==> src/rtl/if_fetch_ctrl_if.sv <==
// Fetch-controller bus bundle: hazard/redirect inputs, ROM port and IF/ID outputs.
// The master modport is the fetch controller; the slave modport is the surrounding pipeline and ROM.
interface if_fetch_ctrl_if;
  logic        stall_i;
  logic        redirect_i;
  logic [31:0] redirect_pc_i;
  logic [31:0] im_addr_o;
  logic [31:0] im_inst_i;
  logic        if_id_valid_o;
  logic [31:0] if_id_inst_o;
  logic [31:0] if_id_pc_o;
  logic [31:0] if_id_pc4_o;
  logic        halted_o;
  logic        fault_o;

  modport master (
    input  stall_i, redirect_i, redirect_pc_i, im_inst_i,
    output im_addr_o, if_id_valid_o, if_id_inst_o, if_id_pc_o, if_id_pc4_o,
           halted_o, fault_o
  );

  modport slave (
    output stall_i, redirect_i, redirect_pc_i, im_inst_i,
    input  im_addr_o, if_id_valid_o, if_id_inst_o, if_id_pc_o, if_id_pc4_o,
           halted_o, fault_o
  );
endinterface

==> src/rtl/if_fetch_ctrl.sv <==
// Instruction-fetch sequencer: owns the PC, fills IF/ID, handles stall/redirect/halt/fault.
// Optional macro IF_PERF_CNT_EN adds RUN-cycle and stall-cycle counters.
module if_fetch_ctrl #(
  parameter logic [31:0] PC_BASE   = 32'h0000_3000,
  parameter int unsigned IM_WORDS  = 1024,
  parameter logic [31:0] HALT_INST = 32'h0000_000C
) (
  input  logic           clk,
  input  logic           rst_n,
  if_fetch_ctrl_if.master bus
`ifdef IF_PERF_CNT_EN
  ,
  output logic [31:0]    cyc_cnt_o,
  output logic [31:0]    stall_cnt_o
`endif
);

  typedef enum logic [1:0] {BOOT, RUN, HALT, FAULT} state_e;

  localparam logic [31:0] WIN_BYTES = 32'(4 * IM_WORDS);

  state_e      state_q, state_d;
  logic [31:0] pc_q, pc_d;
  logic        valid_q, valid_d;
  logic [31:0] inst_q, inst_d;
  logic [31:0] ipc_q, ipc_d;
  logic [31:0] pc4_q, pc4_d;
  logic        halted_q, fault_q;
  logic        bubble;
  logic [31:0] pc_plus4;

  // Unsigned offset compare also rejects addresses below the base after wrap.
  function automatic logic in_window(input logic [31:0] addr);
    return (addr - PC_BASE) < WIN_BYTES;
  endfunction

  assign pc_plus4 = pc_q + 32'd4;

  always_comb begin
    state_d = state_q;
    pc_d    = pc_q;
    valid_d = valid_q;
    inst_d  = inst_q;
    ipc_d   = ipc_q;
    pc4_d   = pc4_q;
    bubble  = 1'b0;
    case (state_q)
      BOOT: begin
        bubble  = 1'b1;
        state_d = RUN;
      end
      RUN: begin
        if (bus.redirect_i) begin
          bubble = 1'b1;
          if ((bus.redirect_pc_i[1:0] != 2'b00) || !in_window(bus.redirect_pc_i)) begin
            state_d = FAULT;
          end else begin
            pc_d = bus.redirect_pc_i;
          end
        end else if (!bus.stall_i) begin
          if (!in_window(pc_q)) begin
            state_d = FAULT;
            bubble  = 1'b1;
          end else begin
            valid_d = 1'b1;
            inst_d  = bus.im_inst_i;
            ipc_d   = pc_q;
            pc4_d   = pc_plus4;
            pc_d    = pc_plus4;
            if (bus.im_inst_i == HALT_INST) begin
              state_d = HALT;
            end
          end
        end
      end
      HALT: begin
        bubble = !bus.stall_i;
      end
      FAULT: begin
        bubble = 1'b1;
      end
      default: begin
        state_d = FAULT;
        bubble  = 1'b1;
      end
    endcase
    if (bubble) begin
      valid_d = 1'b0;
      inst_d  = '0;
      ipc_d   = '0;
      pc4_d   = '0;
    end
  end

  always_ff @(posedge clk or negedge rst_n) begin
    if (!rst_n) begin
      state_q  <= BOOT;
      pc_q     <= PC_BASE;
      valid_q  <= 1'b0;
      inst_q   <= '0;
      ipc_q    <= '0;
      pc4_q    <= '0;
      halted_q <= 1'b0;
      fault_q  <= 1'b0;
    end else begin
      state_q  <= state_d;
      pc_q     <= pc_d;
      valid_q  <= valid_d;
      inst_q   <= inst_d;
      ipc_q    <= ipc_d;
      pc4_q    <= pc4_d;
      halted_q <= (state_d == HALT);
      fault_q  <= (state_d == FAULT);
    end
  end

  assign bus.im_addr_o     = pc_q;
  assign bus.if_id_valid_o = valid_q;
  assign bus.if_id_inst_o  = inst_q;
  assign bus.if_id_pc_o    = ipc_q;
  assign bus.if_id_pc4_o   = pc4_q;
  assign bus.halted_o      = halted_q;
  assign bus.fault_o       = fault_q;

`ifdef IF_PERF_CNT_EN
  logic [31:0] cyc_q, stall_cnt_q;

  always_ff @(posedge clk or negedge rst_n) begin
    if (!rst_n) begin
      cyc_q       <= '0;
      stall_cnt_q <= '0;
    end else if (state_q == RUN) begin
      cyc_q <= cyc_q + 32'd1;
      if (bus.stall_i && !bus.redirect_i) begin
        stall_cnt_q <= stall_cnt_q + 32'd1;
      end
    end
  end

  assign cyc_cnt_o   = cyc_q;
  assign stall_cnt_o = stall_cnt_q;
`endif

endmodule

==> src/flat_wrapper.sv <==
// flat-port wrapper written by rule: the top's interface ports become plain ports
module if_fetch_ctrl_flat 
#(
  parameter logic [31:0] PC_BASE   = 32'h0000_3000,
  parameter int unsigned IM_WORDS  = 1024,
  parameter logic [31:0] HALT_INST = 32'h0000_000C
)
  (clk, rst_n, bus_stall_i, bus_redirect_i, bus_redirect_pc_i, bus_im_inst_i, bus_im_addr_o, bus_if_id_valid_o, bus_if_id_inst_o, bus_if_id_pc_o, bus_if_id_pc4_o, bus_halted_o, bus_fault_o);
  if_fetch_ctrl_if bus_i ();
  input  logic clk;
  input  logic rst_n;
  input wire logic [$bits(bus_i.stall_i)-1:0] bus_stall_i;
  input wire logic [$bits(bus_i.redirect_i)-1:0] bus_redirect_i;
  input wire logic [$bits(bus_i.redirect_pc_i)-1:0] bus_redirect_pc_i;
  input wire logic [$bits(bus_i.im_inst_i)-1:0] bus_im_inst_i;
  output wire logic [$bits(bus_i.im_addr_o)-1:0] bus_im_addr_o;
  output wire logic [$bits(bus_i.if_id_valid_o)-1:0] bus_if_id_valid_o;
  output wire logic [$bits(bus_i.if_id_inst_o)-1:0] bus_if_id_inst_o;
  output wire logic [$bits(bus_i.if_id_pc_o)-1:0] bus_if_id_pc_o;
  output wire logic [$bits(bus_i.if_id_pc4_o)-1:0] bus_if_id_pc4_o;
  output wire logic [$bits(bus_i.halted_o)-1:0] bus_halted_o;
  output wire logic [$bits(bus_i.fault_o)-1:0] bus_fault_o;
  assign bus_i.stall_i = bus_stall_i;
  assign bus_i.redirect_i = bus_redirect_i;
  assign bus_i.redirect_pc_i = bus_redirect_pc_i;
  assign bus_i.im_inst_i = bus_im_inst_i;
  assign bus_im_addr_o = bus_i.im_addr_o;
  assign bus_if_id_valid_o = bus_i.if_id_valid_o;
  assign bus_if_id_inst_o = bus_i.if_id_inst_o;
  assign bus_if_id_pc_o = bus_i.if_id_pc_o;
  assign bus_if_id_pc4_o = bus_i.if_id_pc4_o;
  assign bus_halted_o = bus_i.halted_o;
  assign bus_fault_o = bus_i.fault_o;
  if_fetch_ctrl #(.PC_BASE(PC_BASE), .IM_WORDS(IM_WORDS), .HALT_INST(HALT_INST)) u_core (.clk(clk), .rst_n(rst_n), .bus(bus_i));
endmodule
==> config.mk <==
export PLATFORM = ihp-sg13g2
export DESIGN_NAME = if_fetch_ctrl_flat
export DESIGN_NICKNAME = d
export VERILOG_FILES = /design/src/rtl/if_fetch_ctrl_if.sv /design/src/rtl/if_fetch_ctrl.sv /design/src/flat_wrapper.sv
export SDC_FILE = /design/constraint.sdc
export NUM_CORES = 1
export LEC_CHECK = 0
export CORE_MARGIN = 18
export CORE_UTILIZATION = 49
export DETAILED_ROUTE_END_ITERATION = 12
export DONT_BUFFER_PORTS = 1
export GPL_TIMING_DRIVEN = 0
export PLACE_DENSITY = 0.68
export SLEW_MARGIN = 20
export SYNTH_ARGS = -nofsm -noshare
export SYNTH_HDL_FRONTEND = slang
export SYNTH_SLANG_ARGS = --single-unit
export TNS_END_PERCENT = 10
==> constraint.sdc <==
create_clock -name clk -period 3.5 [get_ports clk]
set_clock_uncertainty 0.2 [all_clocks]
set_input_delay 0.175 -clock clk [delete_from_list [all_inputs] [get_ports clk]]
set_output_delay 0.175 -clock clk [all_outputs]
set_load 0.03 [all_outputs]
# Yosys cells after proc, flatten, opt, wreduce, memory -nomap -nowiden
# Index checks and enable logic that the tools add are counted.
# classes
n_addsub	3
multipliers	0
div	0
n_lt_le_gt_ge	2
eq_ne	10
shift	0
muxes	32
bitwise	0
reduce_logical	11
# ops
operator	n
2-to-1 mux 32 bit	17
less-than comparator 32 x 13 -> 1 bit (second input constant)	2
subtractor 32 x 14 -> 32 bit (second input constant)	2
adder 32 x 3 -> 32 bit (second input constant)	1
== test 32 x 4 -> 1 bit (second input constant)	1
2-to-1 mux 2 bit	5
== test 2 bit (second input constant)	4
2-to-1 mux 1 bit	8
AND reduction 4 bit	2
nonzero test 2 bit	4
!= test 2 x 1 -> 1 bit (second input constant)	3
case mux 2 bit (2 select lines)	1
case mux 1 bit (3 select lines)	1
== test 2 x 1 -> 1 bit (second input constant)	1
zero test 1 bit	2
zero test 2 bit	1
!= test 2 bit (second input constant)	1
OR reduction 2 bit	1
logical OR 1 bit	1
# totals
register_bits	133
latch_bits	0
mem_bits_rw	0
rom_bits	0
out_inout_bits	131
word_cells	66
mem_count	0

# Depth between registers and ports, before layout
# Gate-level depths: netlist (run 1).
# logic_depth
ltp_word	8
depth_mapped	9

# Least setup slack after synthesis (run 1)
# No wires, ideal clock.
# synth_timing
path_type	flip-flop to flip-flop
start	register u_core.pc_q[2] (netlist: u_core.bus.im_addr_o[2])
end	register u_core.pc_q[12] (netlist: u_core.bus.im_addr_o[12])
setup_time_ns	0.117
t_arrival_ns	1.285
required_ns	3.183
setup_slack_ns	1.898
stages_incl_launch_ff	8
n_path_buf	1
period_less_slack_ns	1.602
cell_sequence	dfrbpq_1 buf_8 and3_2 nand4_1 or4_1 xor2_1 nor3_1 a21o_1
# synth_between
elab_chain_len	4
word_cells_on_any_way	8
classes_between	add/sub (2); order compare (1); mux (3); reduce/logical (2)
# synth_lines
element	line	source
from (decl)	if_fetch_ctrl.sv:23	logic [31:0] pc_q, pc_d;
from (signal assigned)	if_fetch_ctrl.sv:107	pc_q <= pc_d;
subtractor 32 x 14 -> 32 bit / adder 32 x 3 -> 32 bit (equally long branches)	if_fetch_ctrl.sv:34, if_fetch_ctrl.sv:37	
less-than comparator 32 x 13 -> 1 bit / 2-to-1 mux 32 bit (equally long branches)	if_fetch_ctrl.sv:34, if_fetch_ctrl.sv:61	
nonzero test 2 bit (no source line) / 2-to-1 mux 32 bit (equally long branches)	-	
AND reduction 4 bit (no source line) / 2-to-1 mux 32 bit (equally long branches)	-	
# Several ways; a longest one is shown, not always the timed one. The select of a mux whose other input is x is not followed.
# A chain may end at the register's enable or synchronous reset.

# Worst setup path in the final report (run 1)
# layout_timing
start	input port bus_redirect_pc_i[13]
end	register u_core.pc_q[8] (netlist: u_core.bus.im_addr_o[8])
# layout_between
elab_chain_len	6
# layout_lines
element	line	source
from (decl)	flat_wrapper.sv:14	input wire logic [$bits(bus_i.redirect_pc_i)-1:0] bus_redirect_pc_i;
subtractor 32 x 14 -> 32 bit	if_fetch_ctrl.sv:34	return (addr - PC_BASE) < WIN_BYTES;
less-than comparator 32 x 13 -> 1 bit	if_fetch_ctrl.sv:34	
zero test 1 bit	if_fetch_ctrl.sv:55	if ((bus.redirect_pc_i[1:0] != 2'b00) || !in_window(bus.redirect_pc_i)) begin
logical OR 1 bit	if_fetch_ctrl.sv:55	
!= test 2 bit (no source line)	-	
AND reduction 4 bit (no source line)	-	
# Every way passes these cells.

==> metrics.md, run 1 <==
| Metric | Value |
|---|---|
| Outcome | `finished, violations left` |
| Failing checks | `max-fanout violations` |
| Final Hold Fails | `0` |
| Critical path class | `in2reg` |
| Synth Register Bits | `around 130` |
| Worst slew pin tran | `~330 ps` |
| Share of total power in the clock network | `between 40% and 50%` |
| Largest net degree at the start of global routing | `132` |
| Initial antenna violation count | `0` |
| # rows | `36` |
| Worst reg-to-reg setup slack | `1090 ps` |
| Area grow syn2layout | `29.15%` |
| Syn_nets | `around 540` |
| Post-synthesis cell type count | `31` |
| GRT overflow | `0` |
| Vias per cell | `~6.6` |
| WL/cell | `roughly 37 um` |
| Worst slew margin | `about 87%` |
| Core Region | `about 19000 um2` |
| HP Start | `bus_redirect_pc_i[0]` |
| Antenna-violating nets left | `0` |
| # fillers | `a little over 800` |
| Share of cells above drive strength 1 | `about a tenth` |
| Final Util | `65.19%` |
| WP data required | `3540 ps` |
| Vias in the first global route | `between 4000 and 5000` |
| P_int | `between 3 and 4 mW` |
| Post-synth top cells | `dfrbpq_1 (131), inv_1 (61), a22oi_1 (59), and2_1 (59), nor4_1 (21)` |
| Post-CTS setup repair buffer count | `0` |
| Hold crit path type | `in2reg` |
| CP Capture Type | `register` |
| Area of the multi-input gates | `2558 um2` |
| Most frequent cell after synthesis | `dfrbpq_1` |
| Dpl cells | `496` |
| Root Buffer | `buf_8` |
| Dpl ws | `1568 ps` |
| Final worst setup slack | `between 900 and 1000 ps` |
| DRT Pass-1 Iters | `4` |
| Post_cts resized | `0` |
| CP startpoint | `bus_redirect_pc_i[13]` |
| GP Congestion | `0.6089` |
| CP arrival | `between 2000 and 3000 ps` |
| Clk sinks | `~130` |
| # Taps | `0` |
| YS warnings | `1` |
| Unrepaired setup endpoints after global routing | `no` |
| Peak VDD IR | `roughly 0.0025 V` |
| Fmax achieved | `between 0.3 and 0.4 GHz` |
| Reg2Reg Depth | `10` |
| First-pass GRT wire length | `33940 um` |
| Reg2reg end | `u_core.bus.im_addr_o[8]` |
| Hold endpoint | `u_core.bus.im_addr_o[2]` |
| HPWL after DPL | `15770 um` |
| Pwr Density | `~330 nW/um2` |
| Max-fanout violation count | `2` |
| Final setup viols | `0` |
| Layout Nets | `between 600 and 700` |
| R2R Path Start | `u_core.bus.im_addr_o[21]` |
| Switching Share | `around 15%` |
| Ant diodes | `0` |
| All-Layer GR Usage | `9.887%` |
| Combinational cell fraction of total power | `2.5%` |
| FF+latch area | `roughly 6400 um2` |
| Syn Inst Count | `approximately 470` |
| NetSw | `0.6040 mW` |
| Final TNS setup | `0 ps` |
| Die width | `roughly 180 um` |
| Final WL | `~22000 um` |
| Synth top area share | `about two thirds` |
| CP Max Fanout | `8` |
| Htree depth | `5` |
| Ys flop type | `dfrbpq_1` |
| Vias | `~4000` |
| Sequential share of the synthesized area | `around two thirds` |
| Area leader, netlist | `dfrbpq_1` |
| Clock slew at reported path FFs | `about 20 ps` |
| Clk buf depth | `3` |
| CTS tree | `built` |
| Max-slew violations | `0` |
| Fin crit period | `2511 ps` |
| Max-cap viol count | `0` |
| Clock latency on the worst-skew pair | `~360 ps` |
| Port buffer count | `0` |
| # IOs | `199` |
| Period utilisation layout | `between 70% and 80%` |
| Die Height | `between 150 and 200 um` |
| TritonCTS Buffers | `49` |
| LEAKAGE | `between 500 and 600 nW` |
| Post-Syn Area per Cell | `around 20 um2` |
| Synth top area cells | `dfrbpq_1 (67%), a22oi_1 (6.7%), and2_1 (5.6%)` |
| Sequential Power Share | `50.5%` |
| Post-cts hold buffer count | `63` |
| Total die area | `30870 um2` |
| Non-Filler Instances | `~610` |
| DP Area | `approximately 10000 um2` |
| Initial DRC Count | `282` |
| # DRC | `0` |
| Fin area | `between 10000 and 15000 um2` |
| Initial Util | `about half` |
| Worst setup SP type | `primary input` |
| Hold path depth | `6` |
| Mapped cell area | `between 9000 and 10000 um2` |
[worst max-delay path: stages]
cell and delay (ps):
dlygate4sd3_1 350, nand4_1 80, dlygate4sd3_1 400, nor4_2 220
and2_1 150, buf_2 80, buf_1 170, a22oi_1 110
dlygate4sd3_1 400, nand3_1 40, dlygate4sd3_1 360
[registers in the layout, summed over array words and instances, names as in the netlist]
signal                    flops
u_core.bus.if_id_inst_o      32
u_core.bus.if_id_pc4_o       32
u_core.bus.im_addr_o         32
u_core.bus.if_id_pc_o        30
u_core.state_q                2
u_core.bus.fault_o            1
u_core.bus.halted_o           1
u_core.bus.if_id_valid_o      1
[worst max path at each step]
stage / end / cells after the start
2_1_floorplan: u_core.bus.im_addr_o[12] / 7
3_3_place_gp: u_core.bus.if_id_pc_o[11] / 8
3_5_place_dp: u_core.bus.if_id_pc4_o[1] / 9
4_1_cts: u_core.bus.im_addr_o[8] / 11
5_1_grt: u_core.bus.im_addr_o[8] / 11
6_report: u_core.bus.im_addr_o[8] / 11
[placed cells by master, fill, tap and decap left out, types with 3 or more instances in the layout]
cell	netlist	layout
dfrbpq_1	131	131
dlygate4sd3_1	0	65
inv_1	61	64
and2_1	59	59
a22oi_1	59	59
buf_1	20	42
buf_8	2	35
nor4_1	21	21
buf_16	0	17
nand2_1	15	15
nor2_1	14	14
a21oi_1	13	13
nor3_1	10	10
nor2b_1	10	10
o21ai_1	10	10
xnor2_1	8	8
a21o_1	7	7
nand3_1	5	5
nand4_1	4	4
buf_2	4	4
or4_1	3	3
[per-layer routing]
layer / routed length (um) / share of wire [%] / GRT usage (%) / vias up
Metal4: 1107 / 4.9 / 0.1617 / 0
Metal2: 11230 / 50 / 25.12 / 1917
Metal5: 0 / 0 / 0 / -
Metal3: 10130 / 45 / 15.42 / 133
Metal1: - / - / - / 2012
[logic make-up after synthesis]
group / Yosys count / synth area share (%)
AND/OR/NAND/NOR: 152 / 14.92
flip-flops: 131 / 67.13
AO/OA/AOI/OAI: 91 / 10.11
buffers and inverters: 89 / 6.130
XOR/XNOR: 10 / 1.518
multiplexers: 1 / 0.1898
[through the flow]
stage	total power, mW	hold slack [ps]
after detailed placement	2.086	90.64
final	4.034	99.57
after CTS	4.022	-226.2
after floorplan	2.075	72.01
after global placement	2.085	87.29
after global routing	4.139	108.6
[final cells by class]
| cell class | instances | share of cell area, % |
|---|---|---|
| inverter | 62 | 2.777 |
| clock buffer | 49 | 12.18 |
| clock inverter | 3 | 0.1322 |
| multi-input combinational | 254 | 20.72 |
| buffer | 27 | 1.969 |
| timing repair buffer | 88 | 10.26 |
| sequential | 131 | 51.97 |
[power by group through the flow]
stage                     clock (mW)  sequential (mW)  combinational, mW
after floorplan                    0             2.05             0.0244
after detailed placement           0             2.05             0.0316
final                           1.89             2.04              0.101
after CTS                       1.91             2.04             0.0773
after global routing            1.99             2.04              0.109
after global placement             0             2.05             0.0306
Power figures use the tool's default switching activity.
==> run 2, diff against run 1 <==
ABC_AREA = 1   (was unset)
PLACE_DENSITY = 0.7   (was 0.68)
clock period = 2 ns   (was 3.5 ns; I/O delays follow)
==> run 2 against run 1 <==
Effect of this change: the flow finishes with violations (negative hold slack, max-fanout violations); area after synthesis rose by 3.3%; worst setup slack got worse by 950 ps; sequential power rose by 71%; register-to-register slack got worse by 1000 ps; sequential share of layout area fell by 1.4 points; cell count rose by 14%; via count rose by 7.8%; sequential cell count did not move; critical endpoint is now u_core.bus.im_addr_o[2]; highest routed layer unchanged.
==> metrics.md, run 2 <==
| Metric | Value |
|---|---|
| Outcome | `finished, violations left` |
| Failing checks | `negative hold slack, max-fanout violations` |
| Die Height | `roughly 180 um` |
| Worst setup SP type | `primary input` |
| Fmax achieved | `about 0.51 GHz` |
| First-pass GRT wire length | `35290 um` |
| Max-cap viol count | `0` |
| Final WL | `24210 um` |
| Synth top area share | `64.97%` |
| Max-slew violations | `0` |
| Area leader, netlist | `dfrbpq_1` |
| Area grow syn2layout | `28.97%` |
| Port buffer count | `0` |
| Vias in the first global route | `around 4500` |
| Peak VDD IR | `roughly 0.0046 V` |
| Reg2reg end | `u_core.bus.if_id_inst_o[20]` |
| YS warnings | `1` |
| Post-route total power | `about 6.9 mW` |
| Htree depth | `5` |
| Synth top area cells | `dfrbpq_1 (65%), o21ai_1 (6.4%), nand3_1 (4.6%)` |
| Most common cell on crit path | `dlygate4sd3_1` |
| CP max stage cell | `dlygate4sd3_1` |
| # fillers | `~900` |
| Post-Syn Area per Cell | `17.99 um2` |
| Clk sinks | `131` |
| Period utilisation layout | `between 90% and 100%` |
| Mapped cell area | `about 9900 um2` |
| Vias per cell | `around 6.3` |
| Root Buffer | `buf_8` |
| Post-synthesis cell type count | `23` |
| Critical path class | `in2reg` |
| Reg2Reg Depth | `9` |
| Initial Util | `between 40% and 50%` |
| Post-synth top cells | `dfrbpq_1 (131), inv_1 (83), o21ai_1 (70)` |
| Hold crit path type | `in2async` |
| Commonest non-fill, non-tap cell in the layout | `dfrbpq_1` |
| WP data required | `just over 2000 ps` |
| HPWL after DPL | `approximately 17000 um` |
| Clk buf depth | `3` |
| Synth Register Bits | `131` |
| CP Capture Type | `register` |
| Sequential share of the synthesized area | `64.97%` |
| Crit-path cells | `dlygate4sd3_1 -> nor4_1 -> dlygate4sd3_1 -> and2_1 -> nand4_1 -> nand2_2 -> buf_2 -> nand2_1 -> dlygate4sd3_1 -> o21ai_1` |
| # IOs | `slightly below 200` |
| Worst slew margin | `approximately 89%` |
| DP Area | `roughly 10000 um2` |
| GP Congestion | `around 0.55` |
| Clock latency on the worst-skew pair | `about 370 ps` |
| Largest net degree at the start of global routing | `~130` |
| Ys flop type | `dfrbpq_1` |
| Max-fanout violation count | `1` |
| Unrepaired setup endpoints after global routing | `no` |
| Routed wl Metal3 | `about 10000 um` |
| CP Max Fanout | `3` |
| Metal4 WL | `about 1200 um` |
| Core Region | `a little under 20000 um2` |
| CP top delay family | `buffers and inverters` |
| Metal2 WL | `roughly 13000 um` |
| Total die area | `31680 um2` |
| CTS tree | `built` |
| TritonCTS Buffers | `49` |
| GRT overflow | `0` |
| Fin area | `approximately 13000 um2` |
| Initial DRC Count | `roughly 330` |
| DRT Pass-1 Iters | `4` |
| Crit. path cell count | `10` |
| R2R Path Start | `u_core.bus.im_addr_o[17]` |
| Pwr Density | `544.3 nW/um2` |
| Fin crit period | `around 2000 ps` |
| Syn_nets | `between 600 and 700` |
| CP arrival | `between 2000 and 2500 ps` |
| Bufs and invs on worst path | `4` |
| Ant diodes | `0` |
| # DRC | `0` |
| Most frequent cell after synthesis | `dfrbpq_1` |
| LEAKAGE | `roughly 550 nW` |
| Worst slew pin tran | `approximately 280 ps` |
| Die width | `between 150 and 200 um` |
| Layout Nets | `between 700 and 800` |
| Final Hold Slack | `-357.1 ps` |
| Final Hold Fails | `approximately 130` |
| Antenna-violating nets left | `0` |
| Slowest Stage Delay on Critical Path | `440 ps` |
| Worst reg-to-reg setup slack | `about 80 ps` |
| # Taps | `0` |
| Syn Inst Count | `around 550` |
| Clock slew at reported path FFs | `20 ps` |
| # rows | `37` |
| Initial antenna violation count | `0` |
| Vias | `approximately 4400` |
| WL/cell | `34.73 um` |
| Share of cells above drive strength 1 | `a little over an eighth` |
| Most frequent cells in the layout | `dfrbpq_1 (118), inv_1 (86), o21ai_1 (70)` |
| All-Layer GR Usage | `10.19%` |
| Final setup viols | `0` |
-- run 2: changes by cell type in the layout (fill, tap and decap cells not counted), sizes merged, moves of 14 or more --
cell,delta
a22oi,-58
and2,-53
inv,+23
nand2,+49
nand3,+45
nor2,+21
nor2b,+27
nor4,-14
o21ai,+60
-- run 2: worst max path at each step --
stage	start	endpoint
floorplan	u_core.bus.im_addr_o[2]	u_core.bus.im_addr_o[12]
detailed placement	u_core.bus.im_addr_o[24]	u_core.bus.if_id_pc4_o[5]
global route	bus_redirect_pc_i[1]	u_core.bus.im_addr_o[2]
CTS	u_core.bus.im_addr_o[31]	u_core.bus.if_id_inst_o[20]
global placement	u_core.bus.im_addr_o[2]	u_core.bus.im_addr_o[11]
finish	bus_redirect_pc_i[1]	u_core.bus.im_addr_o[2]
-- run 2: timing repair --
item,in CTS,in global routing
setup endpoints to repair,35,75
gates resized for setup,3,20
endpoints found under the hold margin,186,132
pin swaps,1,3
setup buffers,2,4
gates cloned,0,0
hold buffers,64,3
-- run 2: where the power goes --
group | total (mW) | internal [mW] | switching [mW]
combinational | 0.111 | 0.0681 | 0.0430
sequential | 3.48 | 3.48 | 0.000000550
clock | 3.34 | 2.37 | 0.968
-- run 2: layout make-up --
cell class | count | area (um2) | area share (%)
Sequential cell | 131 | 6441 | 50.56
Buffer | 27 | 279.4 | 2.193
Timing Repair Buffer | 96 | 1312 | 10.30
Inverter | 85 | 466.3 | 3.660
Clock inverter | 3 | 16.33 | 0.1282
Multi-Input combinational cell | 306 | 2720 | 21.35
Clock buffer | 49 | 1504 | 11.81
-- run 2: through the flow --
stage / setup TNS, ps / instances / worst slack (ps) / util [%]
CTS: 0 / 690 / 26.74 / 63.77
floorplan: 0 / 549 / 485.9 / -
global route: 0 / 697 / 2.099 / 64.32
global placement: 0 / 549 / 212.5 / 49.88
detailed placement: -3558 / 572 / -189.4 / 50.72
finish: 0 / 697 / 38.82 / 64.32
-- run 2: logic make-up after synthesis --
group	Yosys count	synth area share [%]
AO/OA/AOI/OAI	80	7.366
AND/OR/NAND/NOR	218	18.96
flip-flops	131	64.97
XOR/XNOR	8	1.176
buffers and inverters	112	7.531
-- run 2: worst register-to-register path: stages (launching register included) --
cell           delay (ps)
dfrbpq_2              220
inv_1                  60
nand4_1               160
nor3_2                190
nand4_1               200
inv_2                 130
buf_2                 140
nand2_1                60
o21ai_1                50
dlygate4sd3_1         400
-- run 2: per-layer routing --
| layer | vias to the layer above | GRT usage [%] | part of all wire, % |
|---|---|---|---|
| Metal1 | 2167 | - | - |
| Metal2 | 2051 | 26.50 | 54 |
| Metal5 | - | 0 | 0 |
| Metal3 | 161 | 14.98 | 42 |
| Metal4 | 0 | 0.6586 | 4.8 |
==> run 3, diff against run 2 <==
clock period = 1.6 ns   (was 2 ns; I/O delays follow)
==> run 3 against run 2 <==
Effect of this change: worst setup slack got worse by 210 ps; utilization rose by 5.4 points; via count rose by 7.2%; register-to-register slack got worse by 250 ps; critical path depth rose by 2; non-clock buffer count rose by 50; hold slack got worse by 21 ps; cell area rose by 8.5%; global-route usage rose by 0.42 points; wire length rose by 6.7%; the flow finishes with violations (negative hold slack, max-fanout violations, negative setup slack).
==> metrics.md, run 3 (synthesis gave the netlist of run 2 again) <==
| Metric | Value |
|---|---|
| # Taps | `0` |
| First-pass GRT wire length | `36630 um` |
| WP data required | `between 1500 and 2000 ps` |
| Final Hold Slack | `-378.4 ps` |
| Most frequent cells in the layout | `dfrbpq_1 (113), inv_1 (78), dlygate4sd3_1 (74)` |
| Final TNS setup | `-6720 ps` |
| Fin crit period | `1769 ps` |
| Share of cells above drive strength 1 | `between 10% and 20%` |
| Non-Filler Instances | `747` |
| Vias | `about 4700` |
| Commonest non-fill, non-tap cell in the layout | `dfrbpq_1` |
| Die Height | `between 150 and 200 um` |
| Dpl cells | `572` |
| Max-cap viol count | `0` |
| # DRC | `0` |
| HPWL after DPL | `between 15000 and 20000 um` |
| CP arrival | `around 1800 ps` |
| CP top delay family | `buffers and inverters` |
| Area grow syn2layout | `39.88%` |
| Metal4 WL | `between 1000 and 1500 um` |
| GP Congestion | `0.5471` |
| Ant diodes | `0` |
| Slowest Stage Delay on Critical Path | `about 220 ps` |
| Metal2 WL | `around 14000 um` |
| Hold crit path type | `in2async` |
| Largest net degree at the start of global routing | `between 100 and 150` |
| CTS tree | `built` |
| Max-fanout violation count | `1` |
| Reg2reg end | `u_core.bus.im_addr_o[8]` |
| WL/cell | `between 30 and 40 um` |
| TritonCTS Buffers | `49` |
| Combinational cell fraction of total power | `between 1.5 and 2%` |
| # rows | `37` |
| Clock latency on the worst-skew pair | `370 ps` |
| Share of total power in the clock network | `just under 50%` |
| Antenna-violating nets left | `0` |
| Worst reg-to-reg setup slack | `-170 ps` |
| Initial DRC Count | `around 340` |
| Worst setup SP type | `register` |
| Sequential Power Share | `between 50% and 60%` |
| Outcome | `finished, violations left` |
| CP max stage cell | `dfrbpq_2` |
| Final worst setup slack | `-168.6 ps` |
| # IOs | `199` |
| Max-slew violations | `0` |
| Reg2Reg Depth | `12` |
| Peak VDD IR | `between 0.006 and 0.007 V` |
| Initial Util | `49.88%` |
| NetSw | `1.289 mW` |
| LEAKAGE | `506.0 nW` |
| Routed wl Metal3 | `10460 um` |
| Switching Share | `approximately 15%` |
| Root Buffer | `buf_8` |
| Crit-path cells | `inv_2 -> nand4_1 -> nor3_2 -> buf_1 -> nand4_1 -> buf_2 -> nand2_2 -> inv_2 -> buf_8 -> buf_16 -> buf_16 -> o21ai_1` |
| Clk buf depth | `3` |
| Critical path class | `reg2reg` |
| Clk sinks | `around 130` |
| Port buffer count | `0` |
| Core Region | `around 20000 um2` |
| Clock slew at reported path FFs | `20 ps` |
| Die width | `178.0 um` |
| Bufs and invs on worst path | `7` |
| Pwr Density | `~630 nW/um2` |
| CP Max Fanout | `8` |
| Worst slew pin tran | `roughly 300 ps` |
| R2R Path Start | `u_core.bus.im_addr_o[17]` |
| Initial antenna violation count | `0` |
| CP Capture Type | `register` |
| DRT Pass-1 Iters | `5` |
| Period utilisation layout | `110.5%` |
| Worst slew margin | `around 88%` |
| Top layer in use | `Metal5` |
| P_int | `~7.4 mW` |
| Layout Nets | `between 800 and 900` |
| Final WL | `roughly 26000 um` |
| Total die area | `31680 um2` |
| Unrepaired setup endpoints after global routing | `yes` |
| All-Layer GR Usage | `a little over a tenth` |
| Final setup viols | `92` |
| GRT overflow | `0` |
| Vias in the first global route | `~4600` |
| Failing checks | `negative hold slack, max-fanout violations, negative setup slack` |
| Vias per cell | `about 6.3` |
| Htree depth | `5` |
| Final Hold Fails | `131` |
| Fmax achieved | `around 0.57 GHz` |
==> run 3: changes by cell type in the layout (fill, tap and decap cells not counted), moves of 7 or more <==
cell           delta
nand2_1           -8
nand2_2           +8
dlygate4sd3_1     +9
buf_16            +7
buf_1            +18
inv_2             +8
buf_8            +16
inv_1             -8
==> run 3: power by group through the flow <==
stage | clock network, mW | registers (mW) | logic, mW
2_1_floorplan | 0 | 4.39 | 0.0318
3_3_place_gp | 0 | 4.38 | 0.0433
3_5_place_dp | 0 | 4.38 | 0.0474
4_1_cts | 4.20 | 4.35 | 0.154
5_1_grt | 4.40 | 4.35 | 0.179
6_report | 4.19 | 4.36 | 0.169
==> run 3: metal layers <==
metal / track usage [%] / vias to the layer above
Metal1: - / 2270
Metal2: 28.35 / 2227
Metal3: 15.39 / 195
Metal4: 0.2004 / 2
Metal5: 0 / -
==> run 3: area by class of cell <==
cell class                      instances  area [um2]
Buffer                                 26       411.9
Clock buffer                           49        1504
Clock inverter                          3       16.33
Fill cell                             841        5988
Inverter                               85       480.8
Multi-Input combinational cell        306        2785
Sequential cell                       131        6450
Timing Repair Buffer                  147        2168
==> run 3: how the worst max path moves through the flow <==
| stage | from | endpoint | slack [ps] | cells after the start |
|---|---|---|---|---|
| after floorplan | u_core.bus.im_addr_o[2] | u_core.bus.im_addr_o[12] | 90 | 9 |
| after global placement | u_core.bus.im_addr_o[2] | u_core.bus.im_addr_o[11] | -190 | 8 |
| after detailed placement | u_core.bus.im_addr_o[24] | u_core.bus.if_id_pc4_o[5] | -590 | 13 |
| after CTS | u_core.bus.im_addr_o[23] | u_core.bus.if_id_pc4_o[12] | -80 | 13 |
| after global routing | u_core.bus.im_addr_o[24] | u_core.bus.im_addr_o[24] | -220 | 18 |
| final | u_core.bus.im_addr_o[17] | u_core.bus.im_addr_o[8] | -170 | 12 |
==> run 3: what timing repair did <==
action,in CTS,in global routing
hold buffers,69,7
endpoints found under the setup margin,122,122
endpoints found under the hold margin,189,141
pin swaps,11,17
setup buffers,19,30
resized for setup,82,45
==> run 3: stage by stage <==
step                      total power, mW  worst slack (ps)  utilization [%]  instance area, um2  hold slack (ps)
after global routing                8.926            -218.9            69.77               13820           -373.9
after detailed placement            4.432            -589.4            50.72               10040           -14.91
after floorplan                     4.420             85.90                -                9878           -22.99
after CTS                           8.710            -82.50            66.80               13230           -362.6
final                               8.719            -168.6            69.77               13820           -378.4
after global placement              4.428            -187.5            49.88                9878           -17.97
